File: config.mk
export PLATFORM = ihp-sg13g2
export DESIGN_NAME = ped_request_ctrl_flat
export DESIGN_NICKNAME = d
export VERILOG_FILES = /design/src/rtl/tsc_pkg.sv /design/src/rtl/ped_request_ctrl_if.sv /design/src/rtl/btn_debounce.sv /design/src/rtl/ped_request_ctrl.sv /design/src/flat_wrapper.sv
export SDC_FILE = /design/constraint.sdc
export NUM_CORES = 1
export LEC_CHECK = 0
export ABC_AREA = 1
export ABC_CLOCK_PERIOD_IN_PS = 2300
export BUFFER_PORTS_ARGS = -buffer_cell sg13g2_buf_2
export CORE_MARGIN = 20
export CORE_UTILIZATION = 54
export DETAILED_ROUTE_END_ITERATION = 8
export PLACE_DENSITY = 0.74
export SLEW_MARGIN = 20
export SYNTH_ARGS = -nofsm -noshare
export SYNTH_HDL_FRONTEND = slang
export SYNTH_SLANG_ARGS = --single-unit
File: constraint.sdc
create_clock -name clk -period 2.3 [get_ports clk]
set_input_delay 0.345 -clock clk [delete_from_list [all_inputs] [get_ports clk]]
set_output_delay 0.345 -clock clk [all_outputs]
set_load 0.02 [all_outputs]
File: src/rtl/tsc_pkg.sv
// Shared types and defaults for the traffic signal controller blocks.
package tsc_pkg;

  typedef enum logic [1:0] {
    StIdle    = 2'd0,
    StPending = 2'd1,
    StWalk    = 2'd2,
    StLockout = 2'd3
  } ped_state_e;

  localparam int unsigned DefSyncStages     = 2;
  localparam int unsigned DefDebounceCycles = 20;
  localparam int unsigned DefWalkCycles     = 40;
  localparam int unsigned DefLockoutCycles  = 60;
  localparam int unsigned DefCntW           = 16;

  // Increment that holds at all-ones instead of wrapping.
  function automatic logic [7:0] sat_inc8(input logic [7:0] v);
    return (v == 8'hFF) ? v : v + 8'd1;
  endfunction

endpackage

File: src/rtl/ped_request_ctrl_if.sv
// Button/controller-side signal bundle for the pedestrian request front end.
interface ped_request_ctrl_if;
  logic       btn_raw;
  logic       yellow_in;
  logic       walk_req;
  logic       req_pending;
  logic       btn_clean;
  logic [7:0] req_count;

  modport master (
    output btn_raw, yellow_in,
    input  walk_req, req_pending, btn_clean, req_count
  );

  modport slave (
    input  btn_raw, yellow_in,
    output walk_req, req_pending, btn_clean, req_count
  );
endinterface

File: src/rtl/btn_debounce.sv
// Button synchroniser and debouncer with a single-cycle rising-edge press pulse.
module btn_debounce
  import tsc_pkg::*;
#(
  parameter int unsigned SYNC_STAGES     = DefSyncStages,
  parameter int unsigned DEBOUNCE_CYCLES = DefDebounceCycles,
  parameter int unsigned CNT_W           = DefCntW
) (
  input  logic clk,
  input  logic reset_n,
  input  logic btn_raw,
  output logic btn_clean,
  output logic press
);

  localparam logic [CNT_W-1:0] CntMax = CNT_W'(DEBOUNCE_CYCLES - 1);

  logic [SYNC_STAGES-1:0] sync_q;
  logic                   btn_sync;
  logic [CNT_W-1:0]       cnt_q;
  logic                   clean_q;
  logic                   clean_prev_q;

  assign btn_sync = sync_q[SYNC_STAGES-1];

  // Shift the asynchronous button level through the synchroniser chain.
  always_ff @(posedge clk or negedge reset_n) begin
    if (!reset_n) begin
      sync_q <= '0;
    end else begin
      sync_q <= {sync_q[SYNC_STAGES-2:0], btn_raw};
    end
  end

  // Accept a new level only after it has differed for DEBOUNCE_CYCLES edges.
  always_ff @(posedge clk or negedge reset_n) begin
    if (!reset_n) begin
      cnt_q        <= '0;
      clean_q      <= 1'b0;
      clean_prev_q <= 1'b0;
    end else begin
      clean_prev_q <= clean_q;
      if (btn_sync == clean_q) begin
        cnt_q <= '0;
      end else if (cnt_q == CntMax) begin
        clean_q <= btn_sync;
        cnt_q   <= '0;
      end else begin
        cnt_q <= cnt_q + 1'b1;
      end
    end
  end

  assign btn_clean = clean_q;
  assign press     = clean_q & ~clean_prev_q;

endmodule

File: src/rtl/ped_request_ctrl.sv
// Pedestrian request front end: latches debounced presses and times walk/lockout windows.
module ped_request_ctrl
  import tsc_pkg::*;
#(
  parameter int unsigned SYNC_STAGES     = DefSyncStages,
  parameter int unsigned DEBOUNCE_CYCLES = DefDebounceCycles,
  parameter int unsigned WALK_CYCLES     = DefWalkCycles,
  parameter int unsigned LOCKOUT_CYCLES  = DefLockoutCycles,
  parameter int unsigned CNT_W           = DefCntW
) (
  input logic               clk,
  input logic               reset_n,
  ped_request_ctrl_if.slave bus
);

  localparam logic [CNT_W-1:0] WalkLoad = CNT_W'(WALK_CYCLES - 1);
  localparam logic [CNT_W-1:0] LockLoad = CNT_W'(LOCKOUT_CYCLES - 1);

  ped_state_e       state_q, state_d;
  logic [CNT_W-1:0] timer_q, timer_d;
  logic             flag_q, flag_d;
  logic [7:0]       count_q, count_d;
  logic             walk_q;
  logic             pend_q;
  logic             btn_clean;
  logic             press;

  btn_debounce #(
    .SYNC_STAGES    (SYNC_STAGES),
    .DEBOUNCE_CYCLES(DEBOUNCE_CYCLES),
    .CNT_W          (CNT_W)
  ) u_btn_debounce (
    .clk      (clk),
    .reset_n  (reset_n),
    .btn_raw  (bus.btn_raw),
    .btn_clean(btn_clean),
    .press    (press)
  );

  // Next-state, shared walk/lockout down-counter, pending flag and press count.
  always_comb begin
    state_d = state_q;
    timer_d = timer_q;
    flag_d  = flag_q;
    count_d = count_q;
    case (state_q)
      StIdle: begin
        if (press) begin
          count_d = sat_inc8(count_q);
          if (!bus.yellow_in) begin
            state_d = StWalk;
            timer_d = WalkLoad;
          end else begin
            state_d = StPending;
          end
        end
      end
      StPending: begin
        if (!bus.yellow_in) begin
          state_d = StWalk;
          timer_d = WalkLoad;
        end
      end
      StWalk: begin
        if (timer_q == '0) begin
          state_d = StLockout;
          timer_d = LockLoad;
        end else begin
          timer_d = timer_q - 1'b1;
        end
      end
      StLockout: begin
        if (press && !flag_q) begin
          flag_d  = 1'b1;
          count_d = sat_inc8(count_q);
        end
        // A press landing on the expiry cycle is folded in via flag_d.
        if (timer_q == '0) begin
          state_d = flag_d ? StPending : StIdle;
          flag_d  = 1'b0;
        end else begin
          timer_d = timer_q - 1'b1;
        end
      end
      default: state_d = StIdle;
    endcase
  end

  // State, timers and registered outputs.
  always_ff @(posedge clk or negedge reset_n) begin
    if (!reset_n) begin
      state_q <= StIdle;
      timer_q <= '0;
      flag_q  <= 1'b0;
      count_q <= '0;
      walk_q  <= 1'b0;
      pend_q  <= 1'b0;
    end else begin
      state_q <= state_d;
      timer_q <= timer_d;
      flag_q  <= flag_d;
      count_q <= count_d;
      walk_q  <= (state_d == StWalk);
      pend_q  <= (state_d == StPending) | flag_d;
    end
  end

  assign bus.walk_req    = walk_q;
  assign bus.req_pending = pend_q;
  assign bus.btn_clean   = btn_clean;
  assign bus.req_count   = count_q;

endmodule
File: src/flat_wrapper.sv
// flat-port wrapper written by rule: the top's interface ports become plain ports
module ped_request_ctrl_flat import tsc_pkg::*;
#(
  parameter int unsigned SYNC_STAGES     = DefSyncStages,
  parameter int unsigned DEBOUNCE_CYCLES = DefDebounceCycles,
  parameter int unsigned WALK_CYCLES     = DefWalkCycles,
  parameter int unsigned LOCKOUT_CYCLES  = DefLockoutCycles,
  parameter int unsigned CNT_W           = DefCntW
)
  (clk, reset_n, bus_btn_raw, bus_yellow_in, bus_walk_req, bus_req_pending, bus_btn_clean, bus_req_count);
  ped_request_ctrl_if bus_i ();
  input logic clk;
  input logic reset_n;
  input wire logic [$bits(bus_i.btn_raw)-1:0] bus_btn_raw;
  input wire logic [$bits(bus_i.yellow_in)-1:0] bus_yellow_in;
  output wire logic [$bits(bus_i.walk_req)-1:0] bus_walk_req;
  output wire logic [$bits(bus_i.req_pending)-1:0] bus_req_pending;
  output wire logic [$bits(bus_i.btn_clean)-1:0] bus_btn_clean;
  output wire logic [$bits(bus_i.req_count)-1:0] bus_req_count;
  assign bus_i.btn_raw = bus_btn_raw;
  assign bus_i.yellow_in = bus_yellow_in;
  assign bus_walk_req = bus_i.walk_req;
  assign bus_req_pending = bus_i.req_pending;
  assign bus_btn_clean = bus_i.btn_clean;
  assign bus_req_count = bus_i.req_count;
  ped_request_ctrl #(.SYNC_STAGES(SYNC_STAGES), .DEBOUNCE_CYCLES(DEBOUNCE_CYCLES), .WALK_CYCLES(WALK_CYCLES), .LOCKOUT_CYCLES(LOCKOUT_CYCLES), .CNT_W(CNT_W)) u_core (.clk(clk), .reset_n(reset_n), .bus(bus_i));
endmodule
File: ihp-sg13g2_excerpts/config.mk
# From ihp-sg13g2/config.mk (excerpt)
# The design's config.mk overrides what is set with ?=.
export DONT_USE_CELLS += \
sg13g2_lgcp_1 \
sg13g2_sighold \
sg13g2_slgcp_1 \
sg13g2_dfrbp_2
export MIN_ROUTING_LAYER    ?= Metal2
export MAX_ROUTING_LAYER    ?= Metal5
File: ihp-sg13g2_excerpts/tech.lef
# From ihp-sg13g2/lef/sg13g2_tech.lef (excerpt)
LAYER Metal2
  TYPE ROUTING ;
  DIRECTION VERTICAL ;
  PITCH 0.48 ;
  WIDTH 0.20 ;
END Metal2
LAYER Metal3
  TYPE ROUTING ;
  DIRECTION HORIZONTAL ;
  PITCH 0.42 ;
  WIDTH 0.20 ;
END Metal3
LAYER Metal4
  TYPE ROUTING ;
  DIRECTION VERTICAL ;
  PITCH 0.48 ;
  WIDTH 0.20 ;
END Metal4
LAYER Metal5
  TYPE ROUTING ;
  DIRECTION HORIZONTAL ;
  PITCH 0.42 ;
  WIDTH 0.20 ;
END Metal5
# From ihp-sg13g2/lef/sg13g2_stdcell.lef (excerpt)
SITE CoreSite
  CLASS CORE ;
  SIZE 0.48 BY 3.78 ;
END CoreSite
File: ihp-sg13g2_excerpts/setRC.tcl
# From ihp-sg13g2/setRC.tcl (excerpt)
# Resistance in kohm and capacitance in pF, per um of wire. Final timing uses extracted values instead.
set_layer_rc -layer Metal2 -resistance 2.53519E-03 -capacitance 1.69121E-04
set_layer_rc -layer Metal3 -resistance 1.54329E-03 -capacitance 1.82832E-04
set_layer_rc -layer Metal4 -resistance 6.31424E-04 -capacitance 1.66454E-04
set_layer_rc -layer Metal5 -resistance 6.84051E-04 -capacitance 8.57431E-05
set_wire_rc -signal -resistance 2.07259E-03 -capacitance 1.73072E-04
set_wire_rc -clock -resistance 2.48603E-03 -capacitance 1.44812E-04
File: ihp-sg13g2_excerpts/cells.lib
/* Parts of the Liberty data used for synthesis and timing (excerpt, values as in the source).
   Cells: for some kinds of gate, the type with the most total area after synthesis of the first
   run. It also covers part of the worst setup path after synthesis of the first run. Delay tables
   are given for some arcs of that path. Of an arc's conditions, only those that set its delay on
   the path are kept. Other cells, attributes and tables are omitted. */
/* ihp-sg13g2/lib/sg13g2_stdcell_typ_1p20V_25C.lib */
library (sg13g2_stdcell_typ_1p20V_25C) {
  delay_model : table_lookup;
  capacitive_load_unit (1,pf);
  leakage_power_unit : "1pW";
  time_unit : "1ns";
  voltage_unit : "1V";
  input_threshold_pct_fall : 50;
  input_threshold_pct_rise : 50;
  nom_temperature : 25;
  nom_voltage : 1.2;
  output_threshold_pct_fall : 50;
  output_threshold_pct_rise : 50;
  slew_lower_threshold_pct_fall : 20;
  slew_lower_threshold_pct_rise : 20;
  slew_upper_threshold_pct_fall : 80;
  slew_upper_threshold_pct_rise : 80;
  operating_conditions (sg13g2_stdcell_typ_1p20V_25C) {
    process : 1;
    temperature : 25;
    voltage : 1.2;
  }
  lu_table_template (TIMING_DELAY_7x7ds1) {
    variable_1 : input_net_transition;
    variable_2 : total_output_net_capacitance;
  }
  cell (sg13g2_dfrbpq_1) {
    area : 48.9888;
    cell_leakage_power : 510.516;
    pin (Q) {
      direction : "output";
      function : "IQ";
    }
    pin (CLK) {
      direction : "input";
      capacitance : 0.00276968;
    }
    pin (D) {
      direction : "input";
      capacitance : 0.00141962;
    }
    pin (RESET_B) {
      direction : "input";
      capacitance : 0.00508666;
    }
    ff (IQ,IQN) {
      clear : "RESET_B'";
      clocked_on : "CLK";
      next_state : "D";
    }
  }
  cell (sg13g2_nand2_1) {
    area : 7.2576;
    cell_leakage_power : 81.2456;
    pin (Y) {
      direction : "output";
      function : "!(A*B)";
    }
    pin (A) {
      direction : "input";
      capacitance : 0.00288593;
    }
    pin (B) {
      direction : "input";
      capacitance : 0.00297812;
    }
  }
  cell (sg13g2_nand3_1) {
    area : 9.072;
    pin (Y) {
      direction : "output";
      function : "!(A*B*C)";
      timing () {
        related_pin : "A";
        timing_sense : negative_unate;
        timing_type : combinational;
        cell_fall (TIMING_DELAY_7x7ds1) {
          index_1 ("0.0186, 0.0966, 0.174, 0.3294, 0.6408, 1.263, 2.5074");
          index_2 ("0.001, 0.0234, 0.039, 0.0648, 0.108, 0.18, 0.3");
          values ( \
            "0.0439296, 0.180243, 0.273306, 0.426913, 0.684112, 1.11264, 1.82685", \
            "0.0694206, 0.217081, 0.310674, 0.464647, 0.722055, 1.15111, 1.86538", \
            "0.0856332, 0.252329, 0.347774, 0.502035, 0.759518, 1.18809, 1.90242", \
            "0.108146, 0.311207, 0.416124, 0.575859, 0.834069, 1.2623, 1.97746", \
            "0.140848, 0.401689, 0.527262, 0.708536, 0.98259, 1.41476, 2.12781", \
            "0.187646, 0.531913, 0.692326, 0.915855, 1.23504, 1.70455, 2.43509", \
            "0.254861, 0.712685, 0.926169, 1.21319, 1.61689, 2.17871, 2.99382" \
          );
        }
      }
    }
    pin (A) {
      direction : "input";
      capacitance : 0.00287977;
    }
    pin (B) {
      direction : "input";
      capacitance : 0.00300949;
    }
    pin (C) {
      direction : "input";
      capacitance : 0.00297917;
    }
  }
  cell (sg13g2_nor2_1) {
    area : 7.2576;
    cell_leakage_power : 82.9235;
    pin (Y) {
      direction : "output";
      function : "!(A+B)";
    }
    pin (A) {
      direction : "input";
      capacitance : 0.00304068;
    }
    pin (B) {
      direction : "input";
      capacitance : 0.00291906;
    }
  }
  cell (sg13g2_nor2_2) {
    area : 10.8864;
    pin (Y) {
      direction : "output";
      function : "!(A+B)";
      timing () {
        related_pin : "B";
        timing_sense : negative_unate;
        timing_type : combinational;
        cell_rise (TIMING_DELAY_7x7ds1) {
          index_1 ("0.0186, 0.0966, 0.174, 0.3294, 0.6408, 1.263, 2.5074");
          index_2 ("0.001, 0.0234, 0.039, 0.0648, 0.108, 0.18, 0.3");
          values ( \
            "0.0310609, 0.0993172, 0.144975, 0.219761, 0.344584, 0.552478, 0.899323", \
            "0.0515849, 0.133242, 0.179925, 0.255235, 0.380412, 0.588677, 0.935714", \
            "0.062146, 0.161613, 0.212425, 0.289809, 0.415365, 0.623506, 0.970105", \
            "0.0767924, 0.204997, 0.266687, 0.354271, 0.486423, 0.696637, 1.04305", \
            "0.0960221, 0.26652, 0.346924, 0.456857, 0.612191, 0.839146, 1.19266", \
            "0.121341, 0.34647, 0.454533, 0.599503, 0.797765, 1.07213, 1.46405", \
            "0.153764, 0.45101, 0.594452, 0.790402, 1.05603, 1.41106, 1.90204" \
          );
        }
      }
    }
    pin (A) {
      direction : "input";
      capacitance : 0.00580332;
    }
    pin (B) {
      direction : "input";
      capacitance : 0.00560432;
    }
  }
  cell (sg13g2_o21ai_1) {
    area : 9.072;
    cell_leakage_power : 126.64;
    pin (Y) {
      direction : "output";
      function : "!((A1+A2)*B1)";
      timing () {
        related_pin : "B1";
        timing_sense : negative_unate;
        timing_type : combinational;
        when : "(!A1 * A2)";
        cell_rise (TIMING_DELAY_7x7ds1) {
          index_1 ("0.0186, 0.0966, 0.174, 0.3294, 0.6408, 1.263, 2.5074");
          index_2 ("0.001, 0.0234, 0.039, 0.0648, 0.108, 0.18, 0.3");
          values ( \
            "0.0262113, 0.103863, 0.156151, 0.242507, 0.386914, 0.627693, 1.0289", \
            "0.049992, 0.147256, 0.200681, 0.287231, 0.43188, 0.672791, 1.0747", \
            "0.0625123, 0.18345, 0.241251, 0.329751, 0.474512, 0.715363, 1.11694", \
            "0.0802571, 0.241576, 0.311932, 0.411152, 0.56194, 0.803997, 1.20556", \
            "0.103777, 0.328262, 0.421662, 0.547293, 0.722422, 0.979961, 1.38616", \
            "0.13537, 0.446501, 0.576663, 0.744918, 0.972709, 1.28196, 1.72688", \
            "0.176977, 0.604649, 0.788552, 1.02673, 1.33513, 1.7471, 2.29607" \
          );
        }
      }
    }
    pin (A1) {
      direction : "input";
      capacitance : 0.00337155;
    }
    pin (A2) {
      direction : "input";
      capacitance : 0.0033406;
    }
    pin (B1) {
      direction : "input";
      capacitance : 0.00320963;
    }
  }
}
-- Cells and area after synthesis of the first run, for the excerpt's cell types
- cells by type (cell ; count ; total area (um^2)):
    dfrbpq_1 ; 49 ; 2400.5
    nand2_1 ; 32 ; 232.2
    nor2_1 ; 31 ; 225.0
    o21ai_1 ; 23 ; 208.7
    nand3_1 ; 12 ; 108.9
    nor2_2 ; 2 ; 21.8
    types not in the excerpt (19) ; 107 ; 974.3
    all cells ; 256 ; 4171.3

-- Cell delays on the worst setup path before layout of the first run
No wires, ideal clock.
- path kind: reg-to-reg
- clock arrival at the launching flip-flop: 0.0000 ns
- arcs (cell ; arc ; edge in and out ; slew at the input (ns) ; fanout ; load capacitance (pF) ; arc delay (ns) ; output arrival (ns)):
    dfrbpq_1 ; CLK -> Q ; rise -> fall ; 0.0000 ; 2 ; 0.0087 ; 0.1641 ; 0.1641
    nor2_2 ; A -> Y ; fall -> rise ; 0.0365 ; 4 ; 0.0144 ; 0.0858 ; 0.2498
    nand3_1 ; A -> Y ; rise -> fall ; 0.0789 ; 4 ; 0.0164 ; 0.1633 ; 0.4131
    nor3_2 ; C -> Y ; fall -> rise ; 0.1604 ; 4 ; 0.0145 ; 0.1480 ; 0.5611
    nand3_1 ; A -> Y ; rise -> fall ; 0.1431 ; 5 ; 0.0194 ; 0.2096 ; 0.7708
    nor3_2 ; C -> Y ; fall -> rise ; 0.1912 ; 4 ; 0.0119 ; 0.1418 ; 0.9126
    nand3_1 ; A -> Y ; rise -> fall ; 0.1329 ; 4 ; 0.0140 ; 0.1677 ; 1.0802
    nor3_2 ; C -> Y ; fall -> rise ; 0.1499 ; 3 ; 0.0109 ; 0.1278 ; 1.2080
    nand2_2 ; A -> Y ; rise -> fall ; 0.1212 ; 2 ; 0.0086 ; 0.0738 ; 1.2818
    nor2_2 ; B -> Y ; fall -> rise ; 0.0552 ; 2 ; 0.0088 ; 0.0665 ; 1.3483
    nor2b_2 ; A -> Y ; rise -> fall ; 0.0598 ; 6 ; 0.0370 ; 0.0855 ; 1.4338
    buf_8 ; A -> X ; fall -> fall ; 0.0740 ; 10 ; 0.0299 ; 0.0998 ; 1.5336
    o21ai_1 ; B1 -> Y ; fall -> rise ; 0.0285 ; 1 ; 0.0033 ; 0.0375 ; 1.5711
    o21ai_1 ; B1 -> Y ; rise -> fall ; 0.0731 ; 1 ; 0.0014 ; 0.0471 ; 1.6182
- data arrival time: 1.6182 ns
- required time: 2.1776 ns
- slack: 0.5594 ns

==> flow_metrics.env, run 1 <==
export IMPL_syn_inst=256
export IMPL_synth_top_cells_by_count="49 x dfrbpq_1, 37 x inv_1, 32 x nand2_1"
export IMPL_crit_slowest_cell="nand3_1"
export IMPL_yosys_warnings=1
export IMPL_vias_per_cell=5.66
export IMPL_tap_cell_count=0
export IMPL_ctsHoldBuffers=0
export IMPL_cts_tree="built"
export IMPL_drt_wl_total_mm=5.47
export IMPL_wire_per_inst_um=18.2
export IMPL_dieArea_um2=16400
export IMPL_clk_latency_ns=0.23
export IMPL_synth_most_common_cell="dfrbpq_1"
export IMPL_start_util_pct=57.4
export IMPL_finalSetupTns_ns=0
export IMPL_grt_setup_unrepaired="false"
export IMPL_clock_sinks=49
export IMPL_status="finished clean"
export IMPL_dr_wl_metal4_um=94
export IMPL_die_h_um=128
export IMPL_gr_usage_all_layers_pct=4.97
export IMPL_wl_metal2_mm=3.04
export IMPL_fin_crit_sh_pct=89.5
export IMPL_postLayoutCoreUtil_pct=62.4
export IMPL_syn_nets=260
export IMPL_antenna_found_initial=0
export IMPL_crit_family="simple AND/OR/NAND/NOR gates"
export IMPL_grt_pass1_vias=1694
export IMPL_cts_buffers=9
export IMPL_postPlaceCellArea_um2=4370
export IMPL_dr_wl_metal3_mm=2.34
export IMPL_cp_max_fo=8
export IMPL_port_buffers=14
export IMPL_p_total_mw=1.47
export IMPL_period_needed_ns=2.06
export IMPL_worstPathBufferInverterCount=2
export IMPL_highest_layer="Metal5"
export IMPL_ys_ff_latch=49
export IMPL_power_density_nw_per_um2=325
export IMPL_htree_levels=3
export IMPL_yosysTopAreaCell="dfrbpq_1"
export IMPL_hpwlAfterDp_mm=4.26
export IMPL_cts_resized=0
export IMPL_path_class="reg -> reg"
export IMPL_pre_cts_slack_ns=0.297
export IMPL_gr_total_overflow=0
export IMPL_maxSlewHeadroom_pct=89.5
export IMPL_avgSynthCellArea_um2=16.3
export IMPL_crit_path_max_incr_delay_ns=0.21
export IMPL_hold_class="reg -> reg"
export IMPL_clock_path_buffers=2
export IMPL_fill_cells=364
export IMPL_max_freq_ghz=0.486
export IMPL_arrival_ns=2.17
export IMPL_root_buffer="buf_4"
export IMPL_maxSlewViolCount=0
export IMPL_drc=0
export IMPL_cts_clk_slew_worst_paths_ns=0.05
export IMPL_synth_top_area_share_pct=57.5
export IMPL_fp_row_count=22
export IMPL_area_growth_pct=8.74
export IMPL_crit_path_start_kind="register"
export IMPL_ys_seq_area_share_pct=57.5
export IMPL_tightest_slew_ns=0.263
export IMPL_hold_viol=0
export IMPL_cpMostUsedCell="nand3_1"
export IMPL_drv_cap=0
export IMPL_ys_types=25
export IMPL_fin_nets=299
export IMPL_gp_congestion=0.484
export IMPL_design_area_um2=4540
export IMPL_synthTopCellsByArea="dfrbpq_1 58%, nand2_1 5.6%, nor2_1 5.4%"
export IMPL_cp_end_kind="register"
export IMPL_fin_ws_ns=0.243
export IMPL_grt_pass1_wl_mm=9.20
export IMPL_p_leak_nw=194
export IMPL_synth_area_um2=4170
export IMPL_drive_gt1_share_pct=11.0
export IMPL_pin_count=15
export IMPL_setup_viol=0
export IMPL_finClkSkew_ns=0.00398
export IMPL_antenna_cells=0
export IMPL_post_cts_setup_buffers=0
export IMPL_num_vias=1697
export IMPL_crit_chain="nor2_2, nand3_1, nor3_2, nand3_1, nor3_2, nand3_1, nor3_2, nand2_2, nor2_2, nor2b_2, buf_1, buf_1, nand3_1, o21ai_1"
export IMPL_irDropWorstVdd_uv=2820
export IMPL_drtIter0Drc=54
export IMPL_firstDrtPassIters=4
export IMPL_required_ns=2.41
export IMPL_drv_fanout=0
export IMPL_ys_flop_type="dfrbpq_1"
export IMPL_core_area_um2=7260
export IMPL_grt_max_degree=9
export IMPL_ant_nets=0
export IMPL_dieWidth_um=128
==> layer usage <==
| metal | global-route usage (%) | vias up |
|---|---|---|
| Metal1 | - | 940 |
| Metal5 | 0 | - |
| Metal2 | 12.5 | 726 |
| Metal4 | 0 | 2 |
| Metal3 | 7.90 | 29 |
==> report_power, final <==
part	internal [mW]	switching (mW)
logic	0.00581	0.0164
clock network	0.153	0.180
registers	1.12	0.00177
==> worst paths after layout <==
kind                                                  from                               to  slack (ns)  depth (start not counted)
min in group asynchronous                          reset_n          u_core.bus.req_count[4]        0.35                          1
max in group asynchronous                          reset_n  u_core.u_btn_debounce.sync_q[0]        1.42                          3
max                                      u_core.timer_q[0]                u_core.timer_q[7]        0.24                         14
min                        u_core.u_btn_debounce.sync_q[0]  u_core.u_btn_debounce.sync_q[1]        0.20                          0
min reg2reg                u_core.u_btn_debounce.sync_q[0]  u_core.u_btn_debounce.sync_q[1]        0.20                          0
max reg2reg                              u_core.timer_q[0]                u_core.timer_q[7]        0.24                         14
==> registers in the layout, indices dropped and copies added (netlist names) <==
name / cells
u_core.state_q: 2
u_core.bus.req_pending: 1
u_core.timer_q: 16
u_core.flag_q: 1
u_core.u_btn_debounce.clean_prev_q: 1
u_core.u_btn_debounce.sync_q: 2
u_core.u_btn_debounce.cnt_q: 16
u_core.bus.walk_req: 1
u_core.u_btn_debounce.btn_clean: 1
u_core.bus.req_count: 8
==> cells by family after synthesis <==
kind of cell	after synthesis	synth area share (%)
buffers and inverters	43	6.74
AO/OA/AOI/OAI	38	8.39
multiplexers	1	0.435
AND/OR/NAND/NOR	113	22.7
flip-flops	49	57.5
XOR/XNOR	12	4.18
==> through the flow <==
step | hold WS, ns | instances
2_1_floorplan | 0.184 | 256
6_report | 0.197 | 300
3_3_place_gp | 0.185 | 284
5_1_grt | 0.180 | 300
3_5_place_dp | 0.184 | 284
4_1_cts | 0.191 | 300
==> final cells by class <==
type	count	area [um^2]	share of cell area, %
multi-input cells	164	1490	32.8
flip-flops and latches	49	2400	52.9
clock inverters	7	38.1	0.840
repair buffers	31	250	5.52
inverters	40	227	5.00
clock buffers	9	131	2.88
==> placed cells by master, fill, tap and decap left out, types with 3 or more instances in the layout <==
cell type   n
xnor2_1    10
nor2_1     31
inv_1      44
nand2b_1    5
buf_4       9
nor3_1     16
nor2b_1     7
o21ai_1    23
dfrbpq_1   49
nand2_1    32
buf_1      17
nand3_1    12
buf_2      14
a21oi_1    13
nor3_2      3
Power figures use the tool's default switching activity.
==> run 2: changes to the inputs <==
--- a/config.mk
+++ b/config.mk
@@ -6,7 +6,7 @@
 export NUM_CORES = 1
 export LEC_CHECK = 0
 export ABC_AREA = 1
-export ABC_CLOCK_PERIOD_IN_PS = 2300
+export ABC_CLOCK_PERIOD_IN_PS = 2400
 export BUFFER_PORTS_ARGS = -buffer_cell sg13g2_buf_2
 export CORE_MARGIN = 20
 export CORE_UTILIZATION = 54
==> constraint.sdc (replaced) <==
create_clock -name clk -period 2.4 [get_ports clk]
set_input_delay 0.36 -clock clk [delete_from_list [all_inputs] [get_ports clk]]
set_output_delay 0.36 -clock clk [all_outputs]
set_load 0.02 [all_outputs]
==> run 2 against run 1 <==
Global-route usage about the same. Total power decreased by 4.0%. Clock power down 3%. Hold slack better by 0.00072 ns. Critical path type unchanged.
==> flow_metrics.env, run 2 (synthesis gave the netlist of run 1 again) <==
export IMPL_clock_path_buffers=2
export IMPL_grt_max_degree=9
export IMPL_grt_pass1_vias=1722
export IMPL_fin_ws_ns=0.241
export IMPL_hold_viol=0
export IMPL_maxSlewViolCount=0
export IMPL_clock_sinks=49
export IMPL_hold_class="reg -> reg"
export IMPL_pre_cts_slack_ns=0.213
export IMPL_htree_levels=3
export IMPL_antenna_cells=0
export IMPL_firstDrtPassIters=4
export IMPL_cts_clk_slew_worst_paths_ns=0.05
export IMPL_num_vias=1656
export IMPL_cts_buffers=9
export IMPL_finalSetupTns_ns=0
export IMPL_p_leak_nw=192
export IMPL_wire_per_inst_um=18.1
export IMPL_pin_count=15
export IMPL_drc=0
export IMPL_layout_commonest_cell="dfrbpq_1"
export IMPL_die_h_um=128
export IMPL_grt_setup_unrepaired="false"
export IMPL_vias_per_cell=5.54
export IMPL_grt_pass1_wl_mm=9.18
export IMPL_dr_wl_metal3_mm=2.41
export IMPL_status="finished clean"
export IMPL_core_area_um2=7260
export IMPL_clk_latency_ns=0.23
export IMPL_r2r_slack_ns=0.24
export IMPL_gr_usage_all_layers_pct=4.94
export IMPL_dieWidth_um=128
export IMPL_min_path_cells=0
export IMPL_drv_fanout=0
export IMPL_dieArea_um2=16400
export IMPL_ctsHoldBuffers=0
export IMPL_fin_crit_sh_pct=90.0
export IMPL_fp_row_count=22
export IMPL_max_freq_ghz=0.463
export IMPL_fin_nets=298
export IMPL_root_buffer="buf_4"
export IMPL_r2r_start="u_core.timer_q[0]"
export IMPL_port_buffers=14
export IMPL_path_class="reg -> reg"
export IMPL_area_growth_pct=8.57
export IMPL_ant_nets=0
export IMPL_gp_congestion=0.484
export IMPL_gr_total_overflow=0
export IMPL_layout_common_cells="49 x dfrbpq_1, 44 x inv_1, 32 x nand2_1, 31 x nor2_1, 23 x o21ai_1"
export IMPL_antenna_found_initial=0
export IMPL_r2r_cells=13
export IMPL_tightest_slew_ns=0.266
export IMPL_finClkSkew_ns=0.00405
export IMPL_drt_wl_total_mm=5.42
export IMPL_cp_max_fo=7
export IMPL_highest_layer="Metal4"
export IMPL_period_needed_ns=2.16
export IMPL_arrival_ns=2.25
export IMPL_hpwlAfterDp_mm=4.06
export IMPL_tap_cell_count=0
export IMPL_maxSlewHeadroom_pct=89.4
export IMPL_cp_end_kind="register"
export IMPL_min_from="u_core.u_btn_debounce.sync_q[0]"
export IMPL_drv_cap=0
export IMPL_power_density_nw_per_um2=312
export IMPL_cts_tree="built"
export IMPL_required_ns=2.49
export IMPL_dr_wl_metal4_um=107
export IMPL_hold_end="u_core.u_btn_debounce.sync_q[1]"
export IMPL_drive_gt1_share_pct=11.0
export IMPL_setup_viol=0
export IMPL_fill_cells=379
export IMPL_wl_metal2_mm=2.91
export IMPL_crit_path_start_kind="register"
export IMPL_rr_endpoint="u_core.timer_q[12]"
export IMPL_drtIter0Drc=45
export IMPL_irDropWorstVdd_uv=2480
export IMPL_start_util_pct=57.4
-- run 2: cell count changes in the layout (fill, tap and decap cells not counted), sizes merged --
cell  change
buf       -1
-- run 2: per-layer routing --
metal	up-vias	global-route usage, %
Metal1	937	-
Metal2	697	12.2
Metal3	22	8.08
Metal4	0	0
Metal5	-	0
-- run 2: power by group --
part	total [mW]	internal (mW)	switching, mW
logic	0.0206	0.00533	0.0152
clock network	0.323	0.147	0.176
registers	1.07	1.07	0.00172
-- run 2: timing repair --
item	CTS	global route
setup buffers	0	2
endpoints found under the setup margin	0	8
resized for setup	0	0
-- run 2: cell type report --
class                   count  area (um^2)  share of cell area [%]
flip-flops and latches     49         2400                    53.0
clock inverters             7         38.1                   0.841
repair buffers             30          243                    5.37
clock buffers               9          131                    2.88
multi-input cells         164         1490                    32.9
inverters                  40          227                    5.01
-- run 2: critical path, stage by stage (launching register included) --
cell	delay [ns]
dfrbpq_1	0.19
nor2_2	0.10
nand3_1	0.20
nor3_2	0.19
nand3_1	0.21
nor3_2	0.15
nand3_1	0.20
nor3_2	0.15
nand2_2	0.08
nor2_2	0.08
nor2b_2	0.09
buf_1	0.14
buf_1	0.13
o21ai_1	0.12
-- run 2: worst max path at each step --
stage | start | to | cells past startpoint
after floorplan | u_core.timer_q[0] | u_core.timer_q[0] | 13
final | u_core.timer_q[0] | u_core.timer_q[12] | 13
after CTS | u_core.timer_q[0] | u_core.timer_q[11] | 14
after global routing | u_core.timer_q[0] | u_core.timer_q[9] | 14
after global placement | u_core.timer_q[0] | u_core.timer_q[11] | 14
after detailed placement | u_core.timer_q[0] | u_core.timer_q[8] | 14
-- run 2: stage by stage --
stage	std cells	utilization, %	cell area (um^2)	total power, mW	hold slack (ns)
CTS	297	62.1	4510	1.43	0.199
global placement	281	59.8	4350	1.10	0.184
global route	299	62.3	4530	1.46	0.194
detailed placement	281	59.8	4350	1.11	0.187
floorplan	256	-	4170	1.09	0.184
finish	299	62.3	4530	1.41	0.197
==> run 3: changes to the inputs <==
--- a/config.mk
+++ b/config.mk
@@ -11,6 +11,7 @@
 export CORE_MARGIN = 20
 export CORE_UTILIZATION = 54
 export DETAILED_ROUTE_END_ITERATION = 8
+export GPL_TIMING_DRIVEN = 0
 export PLACE_DENSITY = 0.74
 export SLEW_MARGIN = 20
 export SYNTH_ARGS = -nofsm -noshare
==> run 3 against run 2 <==
Total power up 0.52%. Combinational power up 7%. Register-to-register slack worse by 0.04 ns. First-iteration DRC count up 62%. Clock skew up 0.0011 ns. Critical path depth unchanged. Utilization up 0.75 points. Die area unchanged. Final area up 1.2%. Wire length up 6.3%. Sequential power about the same.
==> flow_metrics.env, run 3 (synthesis gave the netlist of run 1 again) <==
export IMPL_tightest_slew_ns=0.253
export IMPL_htree_levels=3
export IMPL_firstDrtPassIters=4
export IMPL_antenna_found_initial=0
export IMPL_drtIter0Drc=73
export IMPL_wire_per_inst_um=19.1
export IMPL_gr_total_overflow=0
export IMPL_design_area_um2=4580
export IMPL_cts_buffers=9
export IMPL_dieWidth_um=128
export IMPL_ant_nets=0
export IMPL_port_buffers=14
export IMPL_hpwlAfterDp_mm=4.33
export IMPL_fin_crit_sh_pct=91.4
export IMPL_clk_latency_ns=0.23
export IMPL_stdcell_count=302
export IMPL_power_density_nw_per_um2=310
export IMPL_fp_row_count=22
export IMPL_cts_resized=0
export IMPL_worstPathBufferInverterCount=2
export IMPL_period_needed_ns=2.19
export IMPL_core_area_um2=7260
export IMPL_pin_count=15
export IMPL_start_util_pct=57.4
export IMPL_tap_cell_count=0
export IMPL_dr_wl_metal4_um=173
export IMPL_fill_cells=363
export IMPL_dieArea_um2=16400
export IMPL_cp_max_fo=8
export IMPL_multi_input_area_um2=1490
export IMPL_cts_tree="built"
export IMPL_num_vias=1692
export IMPL_drt_wl_total_mm=5.76
export IMPL_crit_path_start_kind="register"
export IMPL_crit_chain="nor2_2, nand3_1, nor3_2, nand3_1, nor3_2, nand3_1, nor3_2, nand2_2, nor2_2, nor2b_2, buf_8, buf_1, o21ai_1"
export IMPL_setup_viol=0
export IMPL_holdWs_ns=0.200
export IMPL_area_growth_pct=9.87
export IMPL_crit_path_max_incr_delay_ns=0.21
export IMPL_clock_sinks=49
export IMPL_die_h_um=128
export IMPL_crit_slowest_cell="nand3_1"
export IMPL_arrival_ns=2.29
export IMPL_cts_clk_slew_worst_paths_ns=0.05
export IMPL_postPlaceCellArea_um2=4390
export IMPL_layout_common_cells="49 x dfrbpq_1, 44 x inv_1, 32 x nand2_1, 31 x nor2_1, 23 x o21ai_1"
export IMPL_grt_max_degree=9
export IMPL_crit_family="simple AND/OR/NAND/NOR gates"
export IMPL_postLayoutCoreUtil_pct=63.1
export IMPL_place_inst=283
export IMPL_hold_class="reg -> reg"
export IMPL_vias_per_cell=5.60
export IMPL_fin_nets=301
export IMPL_drive_gt1_share_pct=11.6
export IMPL_grt_pass1_vias=1638
export IMPL_clock_path_buffers=2
export IMPL_drv_cap=0
export IMPL_max_freq_ghz=0.456
export IMPL_grt_pass1_wl_mm=9.41
export IMPL_status="finished clean"
export IMPL_post_cts_setup_buffers=0
export IMPL_gp_congestion=0.483
export IMPL_gr_usage_all_layers_pct=5.25
export IMPL_seq_area_um2=2400
export IMPL_ctsHoldBuffers=0
export IMPL_highest_layer="Metal4"
export IMPL_required_ns=2.50
export IMPL_cp_end_kind="register"
export IMPL_drv_fanout=0
export IMPL_r2r_slack_ns=0.21
export IMPL_wl_metal2_mm=3.11
export IMPL_dr_wl_metal3_mm=2.48
export IMPL_finClkSkew_ns=0.00516
export IMPL_hold_viol=0
export IMPL_irDropWorstVdd_uv=3510
export IMPL_drc=0
export IMPL_root_buffer="buf_4"
export IMPL_path_class="reg -> reg"
export IMPL_maxSlewHeadroom_pct=89.9
export IMPL_layout_commonest_cell="dfrbpq_1"
export IMPL_maxSlewViolCount=0
export IMPL_antenna_cells=0
export IMPL_p_leak_nw=193
==> run 3: stage by stage <==
step | setup slack [ns] | power, mW | TNS, ns
floorplan | 0.659 | 1.09 | 0
global placement | 0.326 | 1.10 | 0
detailed placement | 0.151 | 1.11 | 0
CTS | 0.143 | 1.43 | 0
global route | -0.0388 | 1.46 | -0.140
finish | 0.206 | 1.42 | 0
==> run 3: routing by layer <==
metal / GRT usage (%) / vias up
Metal5: 0 / -
Metal2: 14.0 / 719
Metal1: - / 947
Metal4: 0 / 0
Metal3: 7.81 / 26
==> run 3: path summary, 6_finish.rpt <==
check,start,end,cells past startpoint
max,u_core.timer_q[0],u_core.timer_q[9],13
min,u_core.u_btn_debounce.sync_q[0],u_core.u_btn_debounce.sync_q[1],0
max reg2reg,u_core.timer_q[0],u_core.timer_q[9],13
min reg2reg,u_core.u_btn_debounce.sync_q[0],u_core.u_btn_debounce.sync_q[1],0
max in group asynchronous,reset_n,u_core.timer_q[11],3
min in group asynchronous,reset_n,u_core.timer_q[3],2
==> run 3: power by group <==
group	internal (mW)	switching [mW]
Clock	0.147	0.182
Combinational	0.00558	0.0165
Sequential	1.07	0.00163
Total	1.22	0.200
==> run 3: final cells by class <==
cell class | instances | area share [%]
repair buffers | 30 | 5.30
clock buffers | 9 | 2.85
clock inverters | 7 | 0.831
multi-input cells | 164 | 32.5
inverters | 40 | 4.95
plain buffers | 3 | 1.19
flip-flops and latches | 49 | 52.4
